<file path="config.mk">
export PLATFORM = ihp-sg13g2
export DESIGN_NAME = sc_nonoverlap_phase_gen
export DESIGN_NICKNAME = d
export VERILOG_FILES = /design/src/rtl/sc_phase_pkg.sv /design/src/rtl/sc_phase_cfg_shadow.sv /design/src/rtl/sc_nonoverlap_phase_gen.sv
export SDC_FILE = /design/constraint.sdc
export NUM_CORES = 1
export LEC_CHECK = 0
export ABC_AREA = 1
export BUFFER_PORTS_ARGS = -buffer_cell sg13g2_buf_2
export CORE_AREA = 20 20 115 118
export DETAILED_ROUTE_END_ITERATION = 6
export DIE_AREA = 0 0 135 138
export HOLD_SLACK_MARGIN = 0.12
export PLACE_DENSITY = 0.8
export SYNTH_ARGS = -nofsm -noshare
export SYNTH_HDL_FRONTEND = slang
export SYNTH_SLANG_ARGS = --single-unit
</file>
<file path="constraint.sdc">
create_clock -name clk -period 2.03 [get_ports clk]
set_input_delay 0.1015 -clock clk [delete_from_list [all_inputs] [get_ports clk]]
set_output_delay 0.1015 -clock clk [all_outputs]
set_load 0.05 [all_outputs]
</file>
<file path="src/rtl/sc_phase_pkg.sv">
// Shared types and constants for the two-phase non-overlapping clock generator.
// Holds the FSM state encoding, the runtime configuration record and the
// phase-length clamp helper. The config record widths set the default build
// of sc_nonoverlap_phase_gen (4 channels, 8-bit phase field, 4-bit dead field).
package sc_phase_pkg;

    localparam int N_CH_C        = 4;
    localparam int CNT_W_C       = 8;
    localparam int DEAD_W_C      = 4;
    localparam int EARLY_C       = 1;
    localparam int DEF_PHASE_LEN = 15;
    // dead time is dead_len+1 cycles, so the shortest gap between phases is one cycle
    localparam int MIN_DEAD_CYC  = 1;

    typedef enum logic [2:0] {
        IDLE = 3'd0,
        P1   = 3'd1,
        D12  = 3'd2,
        P2   = 3'd3,
        D21  = 3'd4
    } sc_state_t;

    typedef struct packed {
        logic [CNT_W_C-1:0]  phase_len;
        logic [DEAD_W_C-1:0] dead_len;
        logic [N_CH_C-1:0]   ch_mask;
    } sc_cfg_t;

    // A phase must be long enough to hold the whole early-fall window, so the
    // requested length is raised to the early length when it is shorter.
    function automatic logic [CNT_W_C-1:0] clamp_phase(
        input logic [CNT_W_C-1:0] req,
        input logic [CNT_W_C-1:0] floor_v
    );
        logic [CNT_W_C-1:0] res;
        if (req < floor_v) begin
            res = floor_v;
        end else begin
            res = req;
        end
        return res;
    endfunction

endpackage

</file>
<file path="src/rtl/sc_phase_cfg_shadow.sv">
// Configuration shadow register for the phase generator.
// A valid/ready handshake captures one config into the shadow (phase length
// clamped on the way in) and drops cfg_ready. The shadow is copied into the
// active config only when the FSM reports a legal apply point (period
// boundary, or any cycle in IDLE); cfg_ready rises the cycle after the copy.
// Ports:
//   clk, rst            clock, asynchronous active-high reset
//   cfg_valid           config offer
//   cfg_phase_len/dead_len/ch_mask  offered config fields
//   apply_ok            FSM is at a point where the shadow may become active
//   cfg_ready           shadow empty, next offer will be taken
//   act_next            active config as it will be after this clock edge
module sc_phase_cfg_shadow
    import sc_phase_pkg::*;
#(
    parameter int EARLY     = EARLY_C,
    parameter int DEF_PHASE = DEF_PHASE_LEN
) (
    input  logic                clk,
    input  logic                rst,
    input  logic                cfg_valid,
    input  logic [CNT_W_C-1:0]  cfg_phase_len,
    input  logic [DEAD_W_C-1:0] cfg_dead_len,
    input  logic [N_CH_C-1:0]   cfg_ch_mask,
    input  logic                apply_ok,
    output logic                cfg_ready,
    output sc_cfg_t             act_next
);

    localparam logic [CNT_W_C-1:0] EARLY_V = CNT_W_C'(EARLY);
    localparam sc_cfg_t RST_CFG = sc_cfg_t'({CNT_W_C'(DEF_PHASE), {DEAD_W_C{1'b0}}, {N_CH_C{1'b1}}});

    sc_cfg_t shadow_r;
    sc_cfg_t active_r;
    sc_cfg_t load_s;
    logic    ready_r;
    logic    accept_s;
    logic    apply_s;

    // Handshake decode, clamped shadow load value and the active config seen by the FSM.
    always_comb begin
        accept_s         = 1'b0;
        apply_s          = 1'b0;
        load_s           = shadow_r;
        act_next         = active_r;
        accept_s         = cfg_valid && ready_r;
        // a full shadow is the only thing that can be applied
        apply_s          = (!ready_r) && apply_ok;
        load_s.phase_len = clamp_phase(cfg_phase_len, EARLY_V);
        load_s.dead_len  = cfg_dead_len;
        load_s.ch_mask   = cfg_ch_mask;
        if (apply_s) begin
            act_next = shadow_r;
        end else begin
            act_next = active_r;
        end
    end

    // Shadow, active config and ready flag registers.
    always_ff @(posedge clk or posedge rst) begin
        if (rst) begin
            shadow_r <= RST_CFG;
            active_r <= RST_CFG;
            ready_r  <= 1'b1;
        end else begin
            active_r <= act_next;
            if (accept_s) begin
                shadow_r <= load_s;
                ready_r  <= 1'b0;
            end else if (apply_s) begin
                ready_r  <= 1'b1;
            end else begin
                ready_r  <= ready_r;
            end
        end
    end

    assign cfg_ready = ready_r;

endmodule

</file>
<file path="src/rtl/sc_nonoverlap_phase_gen.sv">
// Two-phase non-overlapping clock generator for switched-capacitor filter banks.
// Sequence IDLE -> P1 -> D12 -> P2 -> D21 -> (P1 while en, else IDLE). A single
// down-counter is reloaded on every state entry and the state is left when it
// reaches zero, so each phase lasts phase_len+1 cycles and each dead time
// dead_len+1 cycles. Every output is a flop fed from the next-state decode, so
// the outputs line up exactly with the registered state and cannot glitch.
// Ports:
//   clk, rst              clock, asynchronous active-high reset
//   en                    run request, sampled in IDLE and on the last D21 cycle
//   cfg_valid/cfg_ready   config handshake into the shadow register
//   cfg_phase_len         phase high time = value+1 cycles (clamped to >= EARLY)
//   cfg_dead_len          dead time = value+1 cycles
//   cfg_ch_mask           per-channel enable; masked channels stay low
//   phi1, phi2            main phases per channel
//   phi1e, phi2e          early phases, fall EARLY cycles before phi1/phi2
//   period_done           pulse on the last cycle of every period
//   busy                  high whenever the FSM is not IDLE
module sc_nonoverlap_phase_gen
    import sc_phase_pkg::*;
#(
    parameter int N_CH      = N_CH_C,
    parameter int CNT_W     = CNT_W_C,
    parameter int DEAD_W    = DEAD_W_C,
    parameter int EARLY     = EARLY_C,
    parameter int DEF_PHASE = DEF_PHASE_LEN
) (
    input  logic              clk,
    input  logic              rst,
    input  logic              en,
    input  logic              cfg_valid,
    output logic              cfg_ready,
    input  logic [CNT_W-1:0]  cfg_phase_len,
    input  logic [DEAD_W-1:0] cfg_dead_len,
    input  logic [N_CH-1:0]   cfg_ch_mask,
    output logic [N_CH-1:0]   phi1,
    output logic [N_CH-1:0]   phi2,
    output logic [N_CH-1:0]   phi1e,
    output logic [N_CH-1:0]   phi2e,
    output logic              period_done,
    output logic              busy
);

    localparam logic [CNT_W-1:0] EARLY_V  = CNT_W'(EARLY);
    localparam logic [CNT_W-1:0] CNT_ZERO = {CNT_W{1'b0}};
    localparam logic [N_CH-1:0]  CH_ZERO  = {N_CH{1'b0}};

    sc_state_t         state_r;
    sc_state_t         state_n_s;
    logic [CNT_W-1:0]  cnt_r;
    logic [CNT_W-1:0]  cnt_n_s;
    logic [CNT_W-1:0]  dead_ext_s;
    logic              apply_ok_s;
    logic              entry_s;
    sc_cfg_t           act_cfg_s;
    logic [N_CH-1:0]   phi1_n_s;
    logic [N_CH-1:0]   phi2_n_s;
    logic [N_CH-1:0]   phi1e_n_s;
    logic [N_CH-1:0]   phi2e_n_s;
    logic              done_n_s;
    logic              busy_n_s;

    sc_phase_cfg_shadow #(
        .EARLY     (EARLY),
        .DEF_PHASE (DEF_PHASE)
    ) u_cfg_shadow (
        .clk           (clk),
        .rst           (rst),
        .cfg_valid     (cfg_valid),
        .cfg_phase_len (cfg_phase_len),
        .cfg_dead_len  (cfg_dead_len),
        .cfg_ch_mask   (cfg_ch_mask),
        .apply_ok      (apply_ok_s),
        .cfg_ready     (cfg_ready),
        .act_next      (act_cfg_s)
    );

    // Next-state decode and the period-boundary / idle apply window for the shadow.
    always_comb begin
        state_n_s  = state_r;
        apply_ok_s = 1'b0;
        case (state_r)
            IDLE: begin
                if (en) state_n_s = P1;
                else    state_n_s = IDLE;
            end
            P1: begin
                if (cnt_r == CNT_ZERO) state_n_s = D12;
                else                   state_n_s = P1;
            end
            D12: begin
                if (cnt_r == CNT_ZERO) state_n_s = P2;
                else                   state_n_s = D12;
            end
            P2: begin
                if (cnt_r == CNT_ZERO) state_n_s = D21;
                else                   state_n_s = P2;
            end
            D21: begin
                // en is only looked at here, so a period always runs to completion
                if (cnt_r != CNT_ZERO) state_n_s = D21;
                else if (en)           state_n_s = P1;
                else                   state_n_s = IDLE;
            end
            default: state_n_s = IDLE;
        endcase
        apply_ok_s = (state_r == IDLE) || ((state_r == D21) && (state_n_s == P1));
    end

    // Counter reload/decrement and next-cycle output decode.
    always_comb begin
        cnt_n_s    = cnt_r;
        dead_ext_s = {{(CNT_W-DEAD_W){1'b0}}, act_cfg_s.dead_len};
        entry_s    = (state_n_s != state_r);
        phi1_n_s   = CH_ZERO;
        phi2_n_s   = CH_ZERO;
        phi1e_n_s  = CH_ZERO;
        phi2e_n_s  = CH_ZERO;
        done_n_s   = 1'b0;
        busy_n_s   = 1'b0;
        case (state_n_s)
            P1, P2: begin
                if (entry_s) cnt_n_s = act_cfg_s.phase_len;
                else         cnt_n_s = cnt_r - CNT_W'(1);
            end
            D12, D21: begin
                if (entry_s) cnt_n_s = dead_ext_s;
                else         cnt_n_s = cnt_r - CNT_W'(1);
            end
            default: cnt_n_s = CNT_ZERO;
        endcase
        // early phase is dropped for the last EARLY counts of its phase
        if (state_n_s == P1) begin
            phi1_n_s = act_cfg_s.ch_mask;
            if (cnt_n_s >= EARLY_V) phi1e_n_s = act_cfg_s.ch_mask;
            else                    phi1e_n_s = CH_ZERO;
        end else begin
            phi1_n_s  = CH_ZERO;
            phi1e_n_s = CH_ZERO;
        end
        if (state_n_s == P2) begin
            phi2_n_s = act_cfg_s.ch_mask;
            if (cnt_n_s >= EARLY_V) phi2e_n_s = act_cfg_s.ch_mask;
            else                    phi2e_n_s = CH_ZERO;
        end else begin
            phi2_n_s  = CH_ZERO;
            phi2e_n_s = CH_ZERO;
        end
        done_n_s = (state_n_s == D21) && (cnt_n_s == CNT_ZERO);
        busy_n_s = (state_n_s != IDLE);
    end

    // State, counter and output registers.
    always_ff @(posedge clk or posedge rst) begin
        if (rst) begin
            state_r     <= IDLE;
            cnt_r       <= CNT_ZERO;
            phi1        <= CH_ZERO;
            phi2        <= CH_ZERO;
            phi1e       <= CH_ZERO;
            phi2e       <= CH_ZERO;
            period_done <= 1'b0;
            busy        <= 1'b0;
        end else begin
            state_r     <= state_n_s;
            cnt_r       <= cnt_n_s;
            phi1        <= phi1_n_s;
            phi2        <= phi2_n_s;
            phi1e       <= phi1e_n_s;
            phi2e       <= phi2e_n_s;
            period_done <= done_n_s;
            busy        <= busy_n_s;
        end
    end

endmodule

</file>
==> summary.txt, run 1 <==
Layout
  • Layout Nets: 405
  • Proportion of layout cells with a drive suffix above 1: 0.213
  • Synth-to-Final Area Change: 27.6%
  • Post-route non-filler standard cell count: 385
  • Antenna cell count: 0

Synth
  • Top cell type's share of synthesized area: 0.624
  • Number of synthesized register bits: 62
  • Mapped Area: 4860 um2
  • Compound-Gate Fraction of Synth Area: 0.0653
  • Area share of and/or/nand/nor cells after synthesis: 0.214
  • Synth top cells by count: 62 x dfrbpq_1, 53 x nand2_1, 33 x inv_1
  • Mapped Nets: 298
  • Largest family of logic cells by synthesized area: simple AND/OR/NAND/NOR gates
  • Register area share after synthesis: 0.624
  • Syn_area_per_cell: 17.5 um2
  • Synth warn: 1
  • Post-Synthesis Cells: 278
  • Synth cell types: 24
  • Synth area leader: dfrbpq_1
  • Top post-synthesis cells by area: dfrbpq_1 62%, nand2_1 7.9%, nor2_1 4.5%
  • Count leader, synth: dfrbpq_1
  • Commonest register cell after synthesis: dfrbpq_1
  • Mux contribution to synthesized area: 0.0224
  • Post-synthesis xor/xnor area fraction: 0.0149

STA
  • Max-fanout violation count: 1
  • Minimum clock period: 1.96 ns
  • Hold Fails Final Rpt: 0
  • Slew Limit Fails: 0
  • RSZ-0062 raised after global routing: yes
  • Worst rel slew slack: 0.905
  • WHS: 0.185 ns
  • Endpoints failing setup: 0
  • Final setup TNS: 0 ns
  • Worst Tran Pin Value: 0.238 ns
  • Achievable Freq: 509 MHz
  • Post-route clock period utilization: 0.967
  • Clock skew: 0.00400 ns

Power
  • PD cells: 420 nW/um2
  • Max VDD drop: 4.74 mV
  • Leak Pwr: 220 nW

Worst setup path
  • R2R depth: 18
  • CP peak stage delay: 0.19 ns
  • Worst EP required: 2.24 ns
  • Setup crit end kind: flop
  • Arrival time of the worst setup path: 2.17 ns
  • Reg2Reg Setup Slack: 0.07 ns
  • Crit Path Class: reg -> reg
  • FF-to-FF Start: cnt_r[1]
  • Crit path cell chain: nor2_2 -> nand4_1 -> nor3_2 -> nand3_1 -> nand2_2 -> nand3_1 -> buf_2 -> buf_8 -> buf_1 -> o21ai_1 -> nor2_1 -> nand2_2 -> nand2_2 -> nor2_2 -> nand3_1 -> nor2_2 -> buf_8 -> nor2b_1
  • Critical path peak fanout: 8
  • FF-to-FF End: phi1e[0]
  • Slowest-stage cell, CP: dfrbpq_2
  • Critical Path Start Type: flop

Floorplanning
  • Core Area: 8940 um2
  • Chip height: 138 um
  • Initial core utilization: 0.544
  • IO Pins: 39
  • # rows: 25
  • Die Area: 18600 um2
  • Tap Cells: 0
  • Chip Width: 135 um

Drt
  • Total number of vias: 2144
  • WL per Instance: 22.0 um
  • Final wirelength: 8460 um
  • DRC viols: 0
  • Pre-Repair DR Iteration Count: 4
  • Vias per cell: 5.57
  • 1st-iter DRT viols: 112
  • Number of nets with antenna violations after routing: 0

Clock tree
  • Maximum clock path buffer count: 2
  • Clock Pin Slew Worst Setup and Hold Paths: 0.03 ns
  • Clock root buffer: buf_4
  • CTS sink count: 62
  • CTS tree: built
  • Clock latency on the worst-skew pair: 0.33 ns
  • CTS Buf Count: 17
  • CTS H-tree depth: 4

Outcome
  • Failing checks: fanout limit
  • Status: finished with violations

Hold path
  • HP Class: in -> reg
  • Hold path endpoint: busy
  • Worst hold stages: 3
  • Min-delay src: en

Place
  • Placed instance count: 331
  • HPWL after detailed placement: 5930 um
  • Port Buf Inserts: 38
  • Placer Congestion: 0.500

Global routing
  • Routing usage on Metal2: 0.180
  • Global-route total usage across every layer: 0.0654
  • Most Used Layer, Global Route: Metal2
  • Largest net degree at the start of global routing: 17
  • Metal4 Use GR: 0.000740
  • Global-route Metal3 utilization: 0.0908
  • First-pass GRT wire length: 13300 um
  • Initial antenna violation count: 0
  • Total congestion overflow: 0
  • Vias in the first global route: 2165

Flow run
  • Max Cap Viol: 0
-- stage by stage --
| stage | utilization | area, um2 | total power, W | setup slack [ns] |
|---|---|---|---|---|
| floorplan | - | 4860 | 0.00166 | 0.291 |
| global placement | 0.591 | 5290 | 0.00168 | 0.0378 |
| detailed placement | 0.591 | 5290 | 0.00168 | -0.0243 |
| CTS | 0.679 | 6060 | 0.00262 | 0.0137 |
| global route | 0.695 | 6210 | 0.00267 | -0.0751 |
| finish | 0.695 | 6210 | 0.00261 | 0.0668 |
-- area by class of cell --
type,count,area (um2)
inverters,34,187
flip-flops and latches,62,3040
clock buffers,17,392
multi-input cells,174,1570
clock inverters,2,10.9
repair buffers,96,1010
fillers,393,2730
-- logic make-up after synthesis --
group	after synthesis
buffers and inverters	42
AO/OA/AOI/OAI	35
XOR/XNOR	5
flip-flops	62
multiplexers	6
AND/OR/NAND/NOR	128
-- worst max path at each step --
stage	to	start	depth (start not counted)
after floorplan	phi1e[0]	cnt_r[0]	17
after global placement	phi1e[3]	cnt_r[0]	16
after detailed placement	phi2e[0]	cnt_r[0]	16
after CTS	phi2e[0]	cnt_r[0]	17
after global routing	phi1e[3]	cnt_r[1]	18
final	phi1e[0]	cnt_r[1]	18
-- critical path, delay by kind of cell (launching register included) --
kind,cells,cell delay (ns)
AO/OA/AOI/OAI,1,0.15
buffers and inverters,4,0.35
flip-flops,1,0.19
AND/OR/NAND/NOR,13,1.16
-- where the power goes --
group	internal (W)	switching, W	total [W]
registers	0.00162	0.00000478	0.00162
logic	0.0000418	0.0000320	0.0000739
clock network	0.000595	0.000321	0.000916
total	0.00225	0.000358	0.00261
-- state kept, by name (all words and copies together), names as in the netlist --
name,flops
busy,1
cnt_r,8
period_done,1
phi1,4
phi1e,4
phi2,4
phi2e,4
state_r,3
u_cfg_shadow.active_r,16
u_cfg_shadow.cfg_ready,1
u_cfg_shadow.shadow_r,16
-- what timing repair did --
| action | in CTS | in global routing |
|---|---|---|
| setup endpoints to repair | 8 | 9 |
| endpoints found under the hold margin | 20 | 0 |
| setup buffers | 2 | 12 |
| pin swaps | 2 | 14 |
| resized for setup | 1 | 13 |
| hold buffers | 21 | 0 |
-- layout by cell type (no fill, tap or decap) --
master	count
nand2_1	51
buf_2	39
buf_4	3
nor4_1	1
nand2_2	8
nand4_1	2
mux2_1	6
nand2b_1	2
nand3_1	13
dlygate4sd3_1	21
nor2_1	26
buf_8	18
inv_1	35
o21ai_1	16
nor2b_1	11
a21oi_2	1
dfrbpq_2	2
dfrbpq_1	60
nor2b_2	2
inv_2	1
xor2_1	2
nor3_2	1
buf_1	32
nor3_1	4
nor2_2	7
xnor2_1	3
a21oi_1	18
-- per-layer routing --
| layer | up-vias | routed length (um) |
|---|---|---|
| Metal1 | 1144 | - |
| Metal2 | 958 | 4980 |
| Metal3 | 42 | 3280 |
| Metal4 | 0 | 192 |
| Metal5 | - | 0 |
Power figures use the tool's default switching activity.
==> inputs of run 2 (changes only) <==
CORE_AREA = 20 20 119 122   (was 20 20 115 118)
DIE_AREA = 0 0 139 142   (was 0 0 135 138)
GPL_TIMING_DRIVEN = 1   (was not set)
PLACE_DENSITY = 0.77   (was 0.8)
clock period = 1.6 ns   (was 2.03 ns; I/O delays follow)
==> run 2 against run 1 <==
Effect of this change:
- highest routed layer unchanged
- cell area up 8.4%
- routed wire length up 2.2%
- global-route usage down 0.40 points
- largest cell class unchanged
- combinational power increased by 19%
- sequential power grew 27%
- maximum frequency rose by 7.4%
- the flow finishes with violations (fanout limit, setup timing)
- critical path depth fell by 1
- setup slack lost 0.29 ns
- core utilization is 0.086 points higher
- hold slack worse by 0.012 ns
- first-iteration DRC count decreased by 12%
==> summary.txt, run 2 (same netlist as run 1, synthesis figures left out) <==
Floorplanning
  • Initial core utilization: 0.503 (-0.0414)
  • Die Area: 19700 um2 (+5.9%)
  • # rows: 26 (+4.0%)
  • Chip height: 142 um (+2.9%)
  • IO Pins: 39 (unchanged)
  • Core Area: 9670 um2 (+8.2%)
  • Chip Width: 139 um (+3.0%)
  • Tap Cells: 0 (unchanged)

Power
  • Switching share of total power: 0.133 (-0.00395)
  • Max VDD drop: 4.63 mV (-2.3%)
  • NetSw: 0.000439 W (+22%)
  • Internal cell power: 0.00285 W (+27%)
  • PD cells: 489 nW/um2 (+16%)
  • Sequential power share: 0.624 (+0.003)
  • Leak Pwr: 243 nW (+11%)
  • Comb power frac: 0.027 (about the same)
  • Power share of the clock group: 0.349 (-0.002)

Layout
  • Commonest non-fill, non-tap cell in the layout: buf_1
  • Finished Core Util: 0.696 (+0.000863)
  • Antenna cell count: 0 (unchanged)
  • Fillcell total: 415 (+5.6%)
  • Fin area: 6730 um2 (+8.4%)
  • Layout Nets: 446 (+10%)
  • Most frequent cells in the layout: 66 x buf_1, 61 x dfrbpq_1, 44 x buf_2, 38 x nand2_1, 30 x inv_1
  • Area of the multi-input gates: 1710 um2 (+8.4%)
  • Reg area: 3040 um2 (about the same)
  • Largest regs: u_cfg_shadow.active_r: 16 flops, u_cfg_shadow.shadow_r: 16 flops, cnt_r: 8 flops
  • Synth-to-Final Area Change: 38.3%
  • Proportion of layout cells with a drive suffix above 1: 0.303 (+0.0898)

Drt
  • Pre-Repair DR Iteration Count: 4 (unchanged)
  • Final wirelength: 8640 um (+2.2%)
  • 1st-iter DRT viols: 99 (-12%)
  • WL per Instance: 20.3 um (-7.7%)
  • Number of nets with antenna violations after routing: 0 (unchanged)
  • Total number of vias: 2200 (+2.6%)
  • DRC viols: 0 (unchanged)
  • Vias per cell: 5.16 (-7.3%)

Global routing
  • Initial antenna violation count: 0 (unchanged)
  • Largest net degree at the start of global routing: 17 (unchanged)
  • Global-route total usage across every layer: 0.0614 (-0.00404)
  • First-pass GRT wire length: 13400 um (+0.86%)
  • Vias in the first global route: 2224 (+2.7%)
  • Total congestion overflow: 0 (unchanged)

Hold path
  • HP Class: in -> reg
  • Worst hold stages: 4 (+1)

Worst setup path
  • Setup crit end kind: flop
  • Arrival time of the worst setup path: 2.04 ns (-0.13 ns)
  • Critical path peak fanout: 8 (unchanged)
  • Worst EP required: 1.81 ns (-0.43 ns)
  • R2R depth: 17 (-1)
  • Critical Path Start Type: flop
  • Crit Path Class: reg -> reg

Clock tree
  • CTS tree: built
  • CTS sink count: 62 (unchanged)
  • CTS Buf Count: 17 (unchanged)
  • Maximum clock path buffer count: 2 (unchanged)
  • Clock Pin Slew Worst Setup and Hold Paths: 0.03 ns (about the same)
  • Clock latency on the worst-skew pair: 0.32 ns (about the same)
  • Clock root buffer: buf_4
  • CTS H-tree depth: 4 (unchanged)

STA
  • Worst rel slew slack: 0.879 (-0.0262)
  • Slew Limit Fails: 0 (unchanged)
  • Final setup TNS: -2.05 ns (-2.05 ns)
  • Max-fanout violation count: 1 (unchanged)
  • WHS: 0.173 ns (-0.0121 ns)
  • Achievable Freq: 547 MHz (+7.4%)
  • Clock skew: 0.00225 ns (-0.00176 ns)
  • Final WS setup: -0.228 ns (-0.295 ns)
  • Hold Fails Final Rpt: 0 (unchanged)
  • Minimum clock period: 1.83 ns (-0.135 ns)
  • Post-route clock period utilization: 1.14 (+0.175)
  • RSZ-0062 raised after global routing: yes
  • Endpoints failing setup: 12 (+12)
  • Worst Tran Pin Value: 0.303 ns (+0.0656 ns)

Place
  • Placed Area: 5610 um2 (+6.2%)
  • Placer Congestion: 0.498 (-0.36%)
  • HPWL after detailed placement: 6020 um (+1.6%)
  • Port Buf Inserts: 38 (unchanged)
  • DP Worst Slack: -0.224 ns (-0.199 ns)

Outcome
  • Status: finished with violations
  • Failing checks: fanout limit, setup timing

Flow run
  • Max Cap Viol: 0 (unchanged)
run 2: changes by cell type in the layout (fill, tap and decap cells not counted), sizes merged:
cell / previous run / this run
buf: 92 / 135
dlygate4sd3: 21 / 19
run 2: final timing paths:
kind                                            from                         to  slack [ns]
setup / recovery                            cnt_r[0]                   phi2e[0]       -0.23
hold / removal                                    en                 state_r[0]        0.17
setup reg to reg                            cnt_r[0]                   phi2e[0]       -0.23
hold reg to reg            u_cfg_shadow.shadow_r[15]  u_cfg_shadow.shadow_r[15]        0.31
max in group asynchronous                        rst   u_cfg_shadow.active_r[4]        0.60
min in group asynchronous                        rst   u_cfg_shadow.active_r[3]        0.47
run 2: power groups by stage:
stage | logic [W] | clock network [W] | registers [W]
floorplan | 0.0000301 | 0 | 0.00207
global placement | 0.0000570 | 0 | 0.00207
detailed placement | 0.0000583 | 0 | 0.00207
CTS | 0.0000867 | 0.00117 | 0.00206
global route | 0.0000955 | 0.00124 | 0.00206
finish | 0.0000879 | 0.00115 | 0.00206
run 2: critical path: stages, from the launching register on:
cell and delay (ns):
dfrbpq_2 0.19, nor2_2 0.07, nand4_1 0.14, nor3_2 0.14, nand2_2 0.12, nor2_2 0.10
inv_2 0.04, nand3_1 0.06, buf_1 0.08, nand4_1 0.11, buf_2 0.12, nand3_1 0.07
nand2_2 0.08, nor2_2 0.06, nand3_1 0.12, nor2_2 0.10, buf_8 0.09, nor2b_1 0.03
run 2: layout make-up:
type	count	share of cell area
Inverter	34	0.0297
Clock inverter	2	0.00162
Sequential cell	62	0.452
Multi-Input combinational cell	174	0.254
Clock buffer	17	0.0583
Timing Repair Buffer	137	0.205
run 2: metrics by stage:
stage	total power, W	cells
6_report	0.00329	426
3_5_place_dp	0.00213	367
2_1_floorplan	0.00210	278
4_1_cts	0.00331	425
5_1_grt	0.00339	426
3_3_place_gp	0.00213	367
run 2: timing repair:
action,CTS,global route
setup buffers,20,8
setup endpoints to repair,15,28
endpoints found under the hold margin,20,0
pin swaps,12,15
resized for setup,20,32
hold buffers,19,0
run 2: per-layer routing:
metal,global-route usage,routed length (um)
Metal3,0.0861,3320
Metal5,0,0
Metal2,0.171,5070
Metal4,0,249
